## src/rtl/jtframe_ddram_pkg.sv

```systemverilog
// rtl/jtframe_ddram_pkg.sv - shared state encoding and default widths for the DDRAM Avalon bridge
package jtframe_ddram_pkg;

  localparam int DEF_AW = 26;
  localparam int DEF_BW = 8;

  typedef enum logic [2:0] {
    INIT,
    IDLE,
    RD_REQ,
    RD_DATA,
    WR
  } state_t;

endpackage

```

## src/rtl/jtframe_ddram_avl.sv

```systemverilog
// rtl/jtframe_ddram_avl.sv - line-frame buffer DDRAM port to Avalon-MM burst bridge
//
// Ports:
//   clk, rst_n          clock and asynchronous active-low reset
//   ddram_*             frame-buffer side: requests, write data, stall, read data and beat strobe
//   local_init_done     controller calibration complete
//   avl_*               Avalon-MM burst master towards the DDR3 controller
module jtframe_ddram_avl
  import jtframe_ddram_pkg::*;
#(
  parameter int AW = DEF_AW,
  parameter int BW = DEF_BW
) (
  input  logic          clk,
  input  logic          rst_n,
  input  logic [28:0]   ddram_addr,
  input  logic [BW-1:0] ddram_burstcnt,
  input  logic          ddram_rd,
  input  logic          ddram_we,
  input  logic [63:0]   ddram_din,
  input  logic [7:0]    ddram_be,
  output logic          ddram_busy,
  output logic [63:0]   ddram_dout,
  output logic          ddram_dout_ready,
  input  logic          local_init_done,
  input  logic          avl_ready,
  input  logic          avl_rdata_valid,
  input  logic [63:0]   avl_rdata,
  output logic [AW-1:0] avl_addr,
  output logic [BW-1:0] avl_size,
  output logic          avl_read_req,
  output logic          avl_write_req,
  output logic          avl_burstbegin,
  output logic [63:0]   avl_wdata,
  output logic [7:0]    avl_be
);

  state_t        state, state_nxt;
  logic [BW-1:0] remain;      // beats still owed in the current burst
  logic [BW-1:0] size_eff;
  logic          busy;
  logic          rd_start, wr_start, rd_beat, rd_last, wr_accept, wr_last, wr_load;

  // Upper address bits of the frame-buffer word address are outside the DDR window.
  logic unused_addr;
  assign unused_addr = ^ddram_addr[28:AW];

  // A zero burst count still moves one word.
  assign size_eff = (ddram_burstcnt == '0) ? BW'(1) : ddram_burstcnt;

  always_ff @(posedge clk or negedge rst_n) begin
    if (!rst_n) state <= INIT;
    else        state <= state_nxt;
  end

  always_comb begin
    state_nxt = state;
    busy      = 1'b1;
    rd_start  = 1'b0;
    wr_start  = 1'b0;
    rd_beat   = 1'b0;
    rd_last   = 1'b0;
    wr_accept = 1'b0;
    wr_last   = 1'b0;
    wr_load   = 1'b0;
    case (state)
      INIT: begin
        if (local_init_done) state_nxt = IDLE;
      end
      IDLE: begin
        busy = ~local_init_done;
        if (!local_init_done) begin
          state_nxt = INIT;
        end else if (ddram_rd) begin
          // read has priority; a simultaneous write strobe is dropped
          rd_start  = 1'b1;
          state_nxt = RD_REQ;
        end else if (ddram_we) begin
          wr_start  = 1'b1;
          state_nxt = WR;
        end
      end
      RD_REQ, RD_DATA: begin
        // the controller may return beats before we see our own ready edge
        rd_beat = avl_rdata_valid;
        rd_last = avl_rdata_valid && (remain == BW'(1));
        if (rd_last)                         state_nxt = IDLE;
        else if (state == RD_REQ && avl_ready) state_nxt = RD_DATA;
      end
      WR: begin
        // avl_write_req doubles as the "beat pending" flag
        busy      = avl_write_req & ~avl_ready;
        wr_accept = avl_write_req & avl_ready;
        wr_last   = wr_accept && (remain == BW'(1));
        wr_load   = ddram_we & ~busy & ~wr_last;
        if (wr_last) state_nxt = IDLE;
      end
      default: state_nxt = INIT;
    endcase
  end

  assign ddram_busy = busy;

  always_ff @(posedge clk or negedge rst_n) begin
    if (!rst_n) begin
      remain           <= '0;
      avl_addr         <= '0;
      avl_size         <= '0;
      avl_read_req     <= 1'b0;
      avl_write_req    <= 1'b0;
      avl_burstbegin   <= 1'b0;
      avl_wdata        <= '0;
      avl_be           <= '0;
      ddram_dout       <= '0;
      ddram_dout_ready <= 1'b0;
    end else begin
      avl_burstbegin   <= 1'b0;
      ddram_dout_ready <= 1'b0;
      if (rd_start || wr_start) begin
        avl_addr       <= ddram_addr[AW-1:0];
        avl_size       <= size_eff;
        remain         <= size_eff;
        avl_burstbegin <= 1'b1;
      end
      if (rd_start) avl_read_req <= 1'b1;
      if (wr_start) begin
        avl_write_req <= 1'b1;
        avl_wdata     <= ddram_din;
        avl_be        <= ddram_be;
      end
      if ((state == RD_REQ && avl_ready) || rd_last) avl_read_req <= 1'b0;
      if (rd_beat) begin
        ddram_dout       <= avl_rdata;
        ddram_dout_ready <= 1'b1;
        remain           <= remain - BW'(1);
      end
      if (wr_accept) begin
        remain        <= remain - BW'(1);
        avl_write_req <= 1'b0;
      end
      // a beat offered in the same cycle as an acceptance keeps the bus busy
      if (wr_load) begin
        avl_wdata     <= ddram_din;
        avl_be        <= ddram_be;
        avl_write_req <= 1'b1;
      end
    end
  end

endmodule

```

## config.mk

```make
export PLATFORM = ihp-sg13g2
export DESIGN_NAME = jtframe_ddram_avl
export DESIGN_NICKNAME = d
export VERILOG_FILES = /design/src/rtl/jtframe_ddram_pkg.sv /design/src/rtl/jtframe_ddram_avl.sv
export SDC_FILE = /design/constraint.sdc
export NUM_CORES = 1
export LEC_CHECK = 0
export BUFFER_PORTS_ARGS = -buffer_cell sg13g2_buf_2
export CAP_MARGIN = 30
export CORE_MARGIN = 17
export CORE_UTILIZATION = 48
export DETAILED_ROUTE_END_ITERATION = 6
export HOLD_SLACK_MARGIN = 0.12
export PLACE_DENSITY = 0.83
export SLEW_MARGIN = 25
export SYNTH_ARGS = -nofsm -noshare
export SYNTH_HDL_FRONTEND = slang
export SYNTH_SLANG_ARGS = --single-unit
```

## constraint.sdc

```tcl
create_clock -name clk -period 1.4 [get_ports clk]
set_input_delay 0.14 -clock clk [delete_from_list [all_inputs] [get_ports clk]]
set_output_delay 0.14 -clock clk [all_outputs]
set_load 0.02 [all_outputs]
```

==> results of run 1 <==
==> final timing paths <==
path	start	end	slack, ns	depth (start not counted)
worst min register to register	avl_size[2]$_DFFE_PN0P_	avl_size[2]$_DFFE_PN0P_	0.30	2
max in group asynchronous	rst_n	ddram_dout[9]$_DFFE_PN0P_	0.44	5
worst max-delay path	remain[1]$_DFFE_PN0P_	avl_wdata[37]$_DFFE_PN0P_	0.00006	9
min in group asynchronous	rst_n	avl_wdata[46]$_DFFE_PN0P_	0.51	3
worst min-delay path	avl_size[2]$_DFFE_PN0P_	avl_size[2]$_DFFE_PN0P_	0.30	2
worst max register to register	remain[1]$_DFFE_PN0P_	avl_wdata[37]$_DFFE_PN0P_	0.00006	9
==> flip-flops by register name (all words and copies together), names as in the netlist <==
name and flops:
avl_addr 26, avl_be 8, avl_burstbegin 1, avl_read_req 1, avl_size 8, avl_wdata 64, avl_write_req 1, ddram_dout 64
ddram_dout_ready 1, remain 8, state 3
==> placed cells by master, fill, tap and decap left out, types with 4 or more instances in the layout <==
master	synthesis	routed
dlygate4sd3_1	0	178
buf_16	0	16
nand2_1	9	9
nor3_1	4	4
inv_1	9	16
o21ai_1	16	16
nor2_1	8	7
a21oi_1	6	6
buf_8	8	42
dfrbpq_1	185	185
nor2b_1	4	4
nand2b_1	6	5
mux2_1	112	112
buf_2	12	365
buf_1	1	53
a22oi_1	4	4
mux2_2	57	57
buf_4	0	10
==> final cells by class <==
| type | instances | area (µm²) | area share, % |
|---|---|---|---|
| sequential | 185 | 9060 | 42.0 |
| clock buffer | 49 | 1500 | 6.97 |
| multi-input combinational | 249 | 3970 | 18.4 |
| timing repair buffer | 615 | 6960 | 32.2 |
| clock inverter | 7 | 38.1 | 0.176 |
| inverter | 10 | 59.9 | 0.277 |
==> kinds of logic (layout without fill, tap and decap cells) <==
logic type	after synthesis	after routing	share of synthesized area, %
flip-flops	185	185	67.7
AND/OR/NAND/NOR	48	48	3.44
buffers and inverters	31	681	2.73
AO/OA/AOI/OAI	31	31	2.32
multiplexers	169	169	23.7
XOR/XNOR	1	1	0.108
==> power by group through the flow <==
stage | clock (mW) | sequential (mW) | combinational [mW]
after global placement | 0 | 11.3 | 6.02
after floorplan | 0 | 12.6 | 2.10
after CTS | 5.05 | 11.4 | 6.52
final | 5.18 | 11.6 | 6.80
after detailed placement | 0 | 11.4 | 6.12
after global routing | 5.40 | 11.7 | 7.12
==> what timing repair did <==
action,4_1_cts,5_1_grt
hold buffers,179,0
setup buffers,0,5
resized for setup,0,9
hold endpoints to repair,183,0
endpoints found under the setup margin,0,55
==> critical path: stages (launching register included) <==
cell      delay [ns]
dfrbpq_1        0.21
nor2_1          0.12
nand4_1         0.15
buf_2           0.13
a21oi_1         0.09
o21ai_1         0.08
buf_4           0.11
buf_8           0.10
buf_2           0.12
mux2_2          0.17
==> layer usage <==
| layer | GRT usage [%] | up-vias |
|---|---|---|
| Metal5 | 0.123 | - |
| Metal4 | 0.962 | 6 |
| Metal3 | 19.5 | 228 |
| Metal2 | 35.8 | 3356 |
| Metal1 | - | 3100 |
==> impl_results.md, run 1 <==
- Status: complete, but fails checks
- Failing checks: max-fanout violations
- Share of layout cells above drive strength 1: 44.7%
- Row count: 43
- Most frequent cell after synthesis: dfrbpq_1
- DP Worst Slack: 0.0553 ns
- Top cells by area, synth: dfrbpq_1, mux2_1, mux2_2
- Root Driver: buf_8
- Inst Count DP: 876
- WS Path Type: flop to flop
- CP Max Fanout: 8
- Synth-to-Final Area Change: 61.3%
- DR WL Metal4: 2200 µm
- Total core area: 0.0271 mm²
- Relative slew margins: 89.6%
- Internal power: 17.3 mW
- Power Density: 1090 mW/mm²
- Max Slew Vio Count: 0
- Largest net degree at the start of global routing: 17
- Total CTS buffers: 49
- Seq/Total Area, Yosys: 67.7%
- Drt initial violations: 529
- Vias: 6,690
- Metal2 WL: 23,800 µm
- Via density: 6.00
- Post-route ant nets: 0
- Min Tclk post-route: 1.40 ns
- Cell Area, Synth: 0.0134 mm²
- Switching share of total power: 26.5%
- Top layer in use: Metal5
- Initial core utilization: 49.4%
- Final WS setup: 0.0000639 ns
- # IOs: 355
- Sequential share of power: 49.1%
- FF+latch count, synth: 185
- Maxcap violations: 0
- Post-synth top cells: dfrbpq_1, mux2_1, mux2_2
- Fin crit share: 100%
- Clock skew: 0.0139 ns
- Fmax: 0.714 GHz
- Setup TNS: 0 ns
- Synthesized area per cell: 28.8 µm²
- Global Route Usage Sum: 13.6%
- Die height: 201 µm
- Fin cells: 1,115
- Skew-Pair Late Insertion Delay: 0.38 ns
- Final setup fails: 0
- Gp weighted congestion: 0.588
- Layout Nets: 1,290
- WL Metal3: 18,100 µm
- Synth top area share: 67.7%
- Tightest Hold Check Type: flop to flop
- H-tree Lvls: 5
- Grt ovf: 0
- First-pass GRT wire length: 59,500 µm
- Worst Setup End Kind: flop
- End-of-flow core utilization: 79.8%
- CTS Sinks: 185
- Hold Vio Cnt, Final: 0
- Register clock-pin slew on the reported worst setup and hold paths: 0.03 ns
- Ys Warns: 1
- Total power: 23.5 mW
- Post-Syn Instances: 465
- Largest area contributor in the synthesized netlist: dfrbpq_1
- Required time worst endpoint: 1.65 ns
- Logic pwr share: 28.9%
- N_diodes: 0
- Fillers: 815
- Final hold slack: 0.300 ns
- Synth cell types: 30
- Die footprint: 0.0404 mm²
- DRT Pass-1 Iters: 4
- Initial antenna violation count: 0
- Predominant post-synthesis flop cell: dfrbpq_1
- WL/cell: 39.6 µm
- Max-fanout violation count: 1
- Final Cell Area: 0.0216 mm²
- Die width: 201 µm
- CP startpoint kind: flop
- # DRC: 0
- CTS tree: built
- CTS Buffer Depth: 3
- Switch Pwr: 6.24 mW
- Final wirelength: 44,200 µm
- Syn nets: 645
- Hpwl dp: 25,000 µm
- Vias in the first global route: 6,926
- CP arrival: 1.65 ns
- Clk network pwr share: 22.0%
- Worst Tran Pin Value: 0.261 ns
- Peak VDD IR: 13.5 mV
- Port Buffers: 351
- Dpl cell area: 0.0171 mm²
- Pleak: 612 nW
- Tap cells: 0
Power figures use the tool's default switching activity.
==> run 2, diff against run 1 <==
BUFFER_PORTS_ARGS = -buffer_cell sg13g2_buf_4   (was -buffer_cell sg13g2_buf_2)
==> run 2 against run 1 <==
The run ends with max-fanout violations, negative setup slack unresolved. Maximum frequency hardly changed. Die area stayed put. Setup slack worse by 0.0013 ns. Worst hold slack worse by 0.15 ns. First-iteration DRC count is 2.6% lower. Combinational power is 18% higher. Count of clock-buffer cells in the layout stayed put. Clock power is 1% higher. Critical path type unchanged.
==> impl_results.md, run 2 (synthesis gave the netlist of run 1 again) <==
- Switch Pwr: 6.69 mW
- CTS Sinks: 185
- N_diodes: 0
- DRT Pass-1 Iters: 5
- Final wirelength: 47,300 µm
- WL/cell: 42.7 µm
- Pleak: 565 nW
- Hold Vio Cnt, Final: 0
- Final WS setup: -0.00121 ns
- Port Buffers: 351
- Power Density: 1070 mW/mm²
- Worst Setup SP: state[2]$_DFFE_PN0P_
- CTS tree: built
- Post-route ant nets: 0
- Gp weighted congestion: 0.585
- Drt initial violations: 515
- Status: complete, but fails checks
- Most common cell after layout, fill and taps aside: buf_4
- Peak VDD IR: 9.06 mV
- Die height: 201 µm
- Logic pwr share: 32.0%
- CTS Buffer Depth: 3
- Final setup fails: 1
- Switching share of total power: 26.7%
- # DRC: 0
- Fillers: 600
- Internal power: 18.4 mW
- Required time worst endpoint: 1.65 ns
- Register clock-pin slew on the reported worst setup and hold paths: 0.03 ns
- Share of layout cells above drive strength 1: 45.9%
- Via density: 6.19
- Row count: 43
- Total power: 25.1 mW
- Die footprint: 0.0404 mm²
- Clk network pwr share: 21.0%
- Global Route Usage Sum: 14.7%
- Vias in the first global route: 7,026
- Clock skew: 0.0127 ns
- Max-fanout violation count: 1
- # IOs: 355
- Biggest registers after layout: avl_wdata: 64 flops, ddram_dout: 64 flops, avl_addr: 26 flops
- Sequential share of power: 47.0%
- Total CTS buffers: 49
- Max Slew Vio Count: 0
- Worst Tran Pin Value: 0.287 ns
- RR Startpoint: state[2]$_DFFE_PN0P_
- Maxcap violations: 0
- Total core area: 0.0271 mm²
- CP Max Fanout: 8
- Final hold slack: 0.151 ns
- Vias: 6,850
- Synth-to-Final Area Change: 75.4%
- Layout Nets: 1,282
- Unrepaired setup endpoints after global routing: yes
- First-pass GRT wire length: 64,100 µm
- Most frequent cells in the layout: buf_4, dfrbpq_1, dlygate4sd3_1
- Root Driver: buf_8
- Min Tclk post-route: 1.40 ns
- Tap cells: 0
- Worst Setup End Kind: flop
- Failing checks: max-fanout violations, negative setup slack
- Grt ovf: 0
- Largest net degree at the start of global routing: 17
- Hold path start: local_init_done
- Tightest Hold Check Type: input pin to flop
- Hpwl dp: 27,400 µm
- CP arrival: 1.65 ns
- Die width: 201 µm
- Initial antenna violation count: 0
- CP startpoint kind: flop
- WS Path Type: flop to flop
- Initial core utilization: 49.4%
- Skew-Pair Late Insertion Delay: 0.38 ns
- Fin crit share: 100%
- Fmax: 0.714 GHz
- H-tree Lvls: 5
- Relative slew margins: 88.5%
-- run 2: cell count changes in the layout (fill, tap and decap cells not counted), moves of 3 or more --
cell      before  now
buf_2        365   25
buf_8         42   46
dfrbpq_2       0    3
buf_4         10  353
dfrbpq_1     185  182
buf_1         53   38
-- run 2: worst max-delay path, cell delays in order (launching register included) --
cell and delay, ns:
dfrbpq_2 0.20, nand2b_2 0.13, nor3_2 0.13, nand3b_1 0.15, o21ai_1 0.09, buf_4 0.16, buf_8 0.11, buf_8 0.10
mux2_2 0.22
-- run 2: power by group through the flow --
stage	combinational, mW	sequential (mW)	clock, mW
after floorplan	2.10	12.6	0
after global placement	7.06	11.4	0
after detailed placement	7.19	11.5	0
after CTS	7.65	11.6	5.07
after global routing	8.33	11.9	5.48
final	8.02	11.8	5.25
-- run 2: worst paths after layout --
check	to	slack (ns)	cells after the start
hold reg to reg	avl_size[2]$_DFFE_PN0P_	0.31	2
hold / removal	state[2]$_DFFE_PN0P_	0.15	6
max in group asynchronous	ddram_dout[14]$_DFFE_PN0P_	0.49	5
setup reg to reg	avl_wdata[14]$_DFFE_PN0P_	-0.001	8
min in group asynchronous	avl_wdata[57]$_DFFE_PN0P_	0.37	2
setup / recovery	avl_wdata[14]$_DFFE_PN0P_	-0.001	8
-- run 2: layer usage --
metal   share of wire (%)  wire length, µm  GRT usage [%]
Metal2                 55            26200           39.5
Metal4                3.5             1660          0.476
Metal3                 41            19500           20.9
Metal5                  0                0              0
-- run 2: cell type report --
| type | instances | area (µm²) | share of cell area [%] |
|---|---|---|---|
| clock buffers | 49 | 1500 | 6.41 |
| clock inverters | 7 | 38.1 | 0.162 |
| inverters | 10 | 59.9 | 0.255 |
| multi-input cells | 249 | 3970 | 16.9 |
| flip-flops and latches | 185 | 9070 | 38.6 |
| repair buffers | 607 | 8840 | 37.6 |
-- run 2: stage by stage --
stage	cell area, µm²	setup slack (ns)	instances	TNS [ns]	util, %
after floorplan	13400	0.240	465	0	-
after global placement	18900	0.0908	870	0	69.7
after detailed placement	18900	0.0169	870	0	69.7
after CTS	23300	0.0122	1104	0	86.2
after global routing	23500	-0.0588	1107	-0.806	86.7
final	23500	-0.00121	1107	-0.00121	86.7
-- run 2: repair_timing --
| action | in CTS | in global routing |
|---|---|---|
| resized for setup | 1 | 24 |
| hold buffers | 178 | 0 |
| endpoints found under the hold margin | 189 | 0 |
| pin swaps | 0 | 5 |
| setup buffers | 0 | 3 |
| setup endpoints to repair | 1 | 81 |
==> run 3, diff against run 2 <==
BUFFER_PORTS_ARGS = unset   (was -buffer_cell sg13g2_buf_4)
CORE_UTILIZATION = 51   (was 48)
DONT_BUFFER_PORTS = 1   (was unset)
PLACE_DENSITY = 0.71   (was 0.83)
==> run 3 against run 2 <==
The flow finishes with violations (negative hold slack, max-fanout violations). Die area down 4.9%. Global-route usage shrank 4.4 points. Count of clock-buffer cells in the layout is the same. Clock power is 3% lower. Cell count is 33% lower. Combinational power is 61% lower. Non-clock buffer count shrank 365. Design area is 22% lower. Critical path depth unchanged. Sequential cell count unchanged. Critical path type unchanged. Critical endpoint is now avl_wdata[31]$_DFFE_PN0P_.
==> impl_results.md, run 3 (synthesis gave the netlist of run 1 again) <==
- Port Buffers: 0
- Tap cells: 0
- Total power: 21.5 mW
- Fmax: 0.742 GHz
- Post-route ant nets: 0
- Root Driver: buf_8
- Max Slew Vio Count: 0
- Final hold slack: -0.0985 ns
- Register clock-pin slew on the reported worst setup and hold paths: 0.03 ns
- Total core area: 0.0256 mm²
- CTS Buffer Depth: 3
- # DRC: 0
- Dpl cell area: 0.0137 mm²
- Clk network pwr share: 23.6%
- Tightest Hold Check Type: input pin to asynchronous set/reset pin
- Final Cell Area: 0.0183 mm²
- Via density: 6.79
- Grt ovf: 0
- Min Tclk post-route: 1.35 ns
- CP startpoint kind: flop
- H-tree Lvls: 5
- Gp weighted congestion: 0.612
- Internal power: 16.0 mW
- Relative slew margins: 90.0%
- CTS Sinks: 185
- Crit path largest cell delay: 0.20 ns
- CP arrival: 1.60 ns
- # IOs: 355
- Worst Tran Pin Value: 0.250 ns
- Skew-Pair Late Insertion Delay: 0.38 ns
- Final wirelength: 33,500 µm
- First-pass GRT wire length: 43,500 µm
- Global Route Usage Sum: 10.3%
- Final WS setup: 0.0515 ns
- Area of the multi-input gates: 0.00396 mm²
- Peak VDD IR: 14.0 mV
- Power Density: 1170 mW/mm²
- Worst Setup End Kind: flop
- Most common cell after layout, fill and taps aside: dfrbpq_1
- CTS tree: built
- Vias: 5,040
- Row count: 42
- DR WL Metal4: 868 µm
- Fillers: 862
- Share of layout cells above drive strength 1: 19.7%
- FF+latch area: 0.00906 mm²
- Switching share of total power: 25.2%
- Total CTS buffers: 49
- Vias in the first global route: 4,933
- Slowest CP cell: mux2_2
- Failing checks: negative hold slack, max-fanout violations
- Fin crit share: 96.3%
- Hold Vio Cnt, Final: 71
- Die footprint: 0.0384 mm²
- Metal2 WL: 17,900 µm
- Status: complete, but fails checks
- Synth-to-Final Area Change: 37.1%
- Largest net degree at the start of global routing: 186
- N_diodes: 0
- Switch Pwr: 5.41 mW
- Die height: 196 µm
- CP Max Fanout: 8
- Crit-path cells: nand2b_1 -> nor3_2 -> nand3b_1 -> o21ai_1 -> buf_8 -> buf_4 -> buf_4 -> mux2_2
- Biggest registers after layout: avl_wdata: 64 flops, ddram_dout: 64 flops, avl_addr: 26 flops
- Drt initial violations: 384
- Logic pwr share: 14.7%
- Clock skew: 0.0118 ns
- Pleak: 680 nW
- DP Worst Slack: -0.132 ns
- WL Metal3: 14,800 µm
- Initial core utilization: 52.3%
- Final setup fails: 0
- Layout Nets: 917
- Hpwl dp: 20,600 µm
- WS Path Type: flop to flop
- Most frequent CP cell: buf_4
- Max-fanout violation count: 2
- DRT Pass-1 Iters: 4
- Die width: 196 µm
- Most frequent cells in the layout: dfrbpq_1, dlygate4sd3_1, mux2_1
- Required time worst endpoint: 1.65 ns
- Initial antenna violation count: 0
- Sequential share of power: 61.7%
- WL/cell: 45.1 µm
- Maxcap violations: 0
run 3: critical path, delay by kind of cell, from the launching register on:
family / cells / cell delay (ns)
AOI/OAI and AO/OA: 1 / 0.09
buffers and inverters: 3 / 0.36
DFF: 1 / 0.19
muxes: 1 / 0.20
and+or+nand+nor: 3 / 0.39
run 3: metrics by stage:
| step | cells | utilization (%) | TNS (ns) | hold WS (ns) |
|---|---|---|---|---|
| after floorplan | 465 | - | 0 | 0.237 |
| after global placement | 500 | 53.5 | -0.512 | 0.261 |
| after detailed placement | 501 | 53.6 | -4.31 | 0.266 |
| after CTS | 670 | 66.8 | 0 | -0.109 |
| after global routing | 742 | 71.6 | -0.0526 | -0.0375 |
| final | 742 | 71.6 | 0 | -0.0985 |
run 3: final timing paths:
path | depth (start not counted) | slack (ns) | startpoint | end
max | 8 | 0.05 | state[2]$_DFFE_PN0P_ | avl_wdata[31]$_DFFE_PN0P_
min | 0 | -0.1 | rst_n | ddram_dout[6]$_DFFE_PN0P_
max reg2reg | 8 | 0.05 | state[2]$_DFFE_PN0P_ | avl_wdata[31]$_DFFE_PN0P_
min reg2reg | 3 | 0.38 | remain[7]$_DFFE_PN0P_ | remain[7]$_DFFE_PN0P_
max in group asynchronous | 3 | 0.87 | rst_n | ddram_dout[9]$_DFFE_PN0P_
min in group clk | 5 | 0.23 | ddram_we | avl_wdata[28]$_DFFE_PN0P_
run 3: layout make-up:
| cell class | instances | area share [%] |
|---|---|---|
| Multi-Input combinational cell | 249 | 21.6 |
| Inverter | 10 | 0.326 |
| Sequential cell | 185 | 49.4 |
| Clock inverter | 7 | 0.208 |
| Timing Repair Buffer | 242 | 20.3 |
| Clock buffer | 49 | 8.20 |
run 3: per-layer routing:
layer,global-route usage [%],share of wire (%),vias up
Metal5,0,0,-
Metal4,0.184,2.6,0
Metal3,16.6,44,135
Metal2,25.4,53,2544
Metal1,-,-,2361
run 3: power groups by stage:
stage | sequential, mW | clock, mW | combinational, mW
6_report | 13.2 | 5.07 | 3.15
4_1_cts | 13.2 | 5.08 | 2.86
5_1_grt | 13.4 | 5.33 | 3.36
3_5_place_dp | 13.2 | 0 | 2.63
2_1_floorplan | 12.6 | 0 | 2.10
3_3_place_gp | 13.2 | 0 | 2.48
run 3: timing repair:
item / CTS / global route
endpoints found under the hold margin: 292 / 109
setup buffers: 1 / 4
hold buffers: 112 / 68
pin swaps: 1 / 3
endpoints found under the setup margin: 83 / 62
resized for setup: 2 / 3
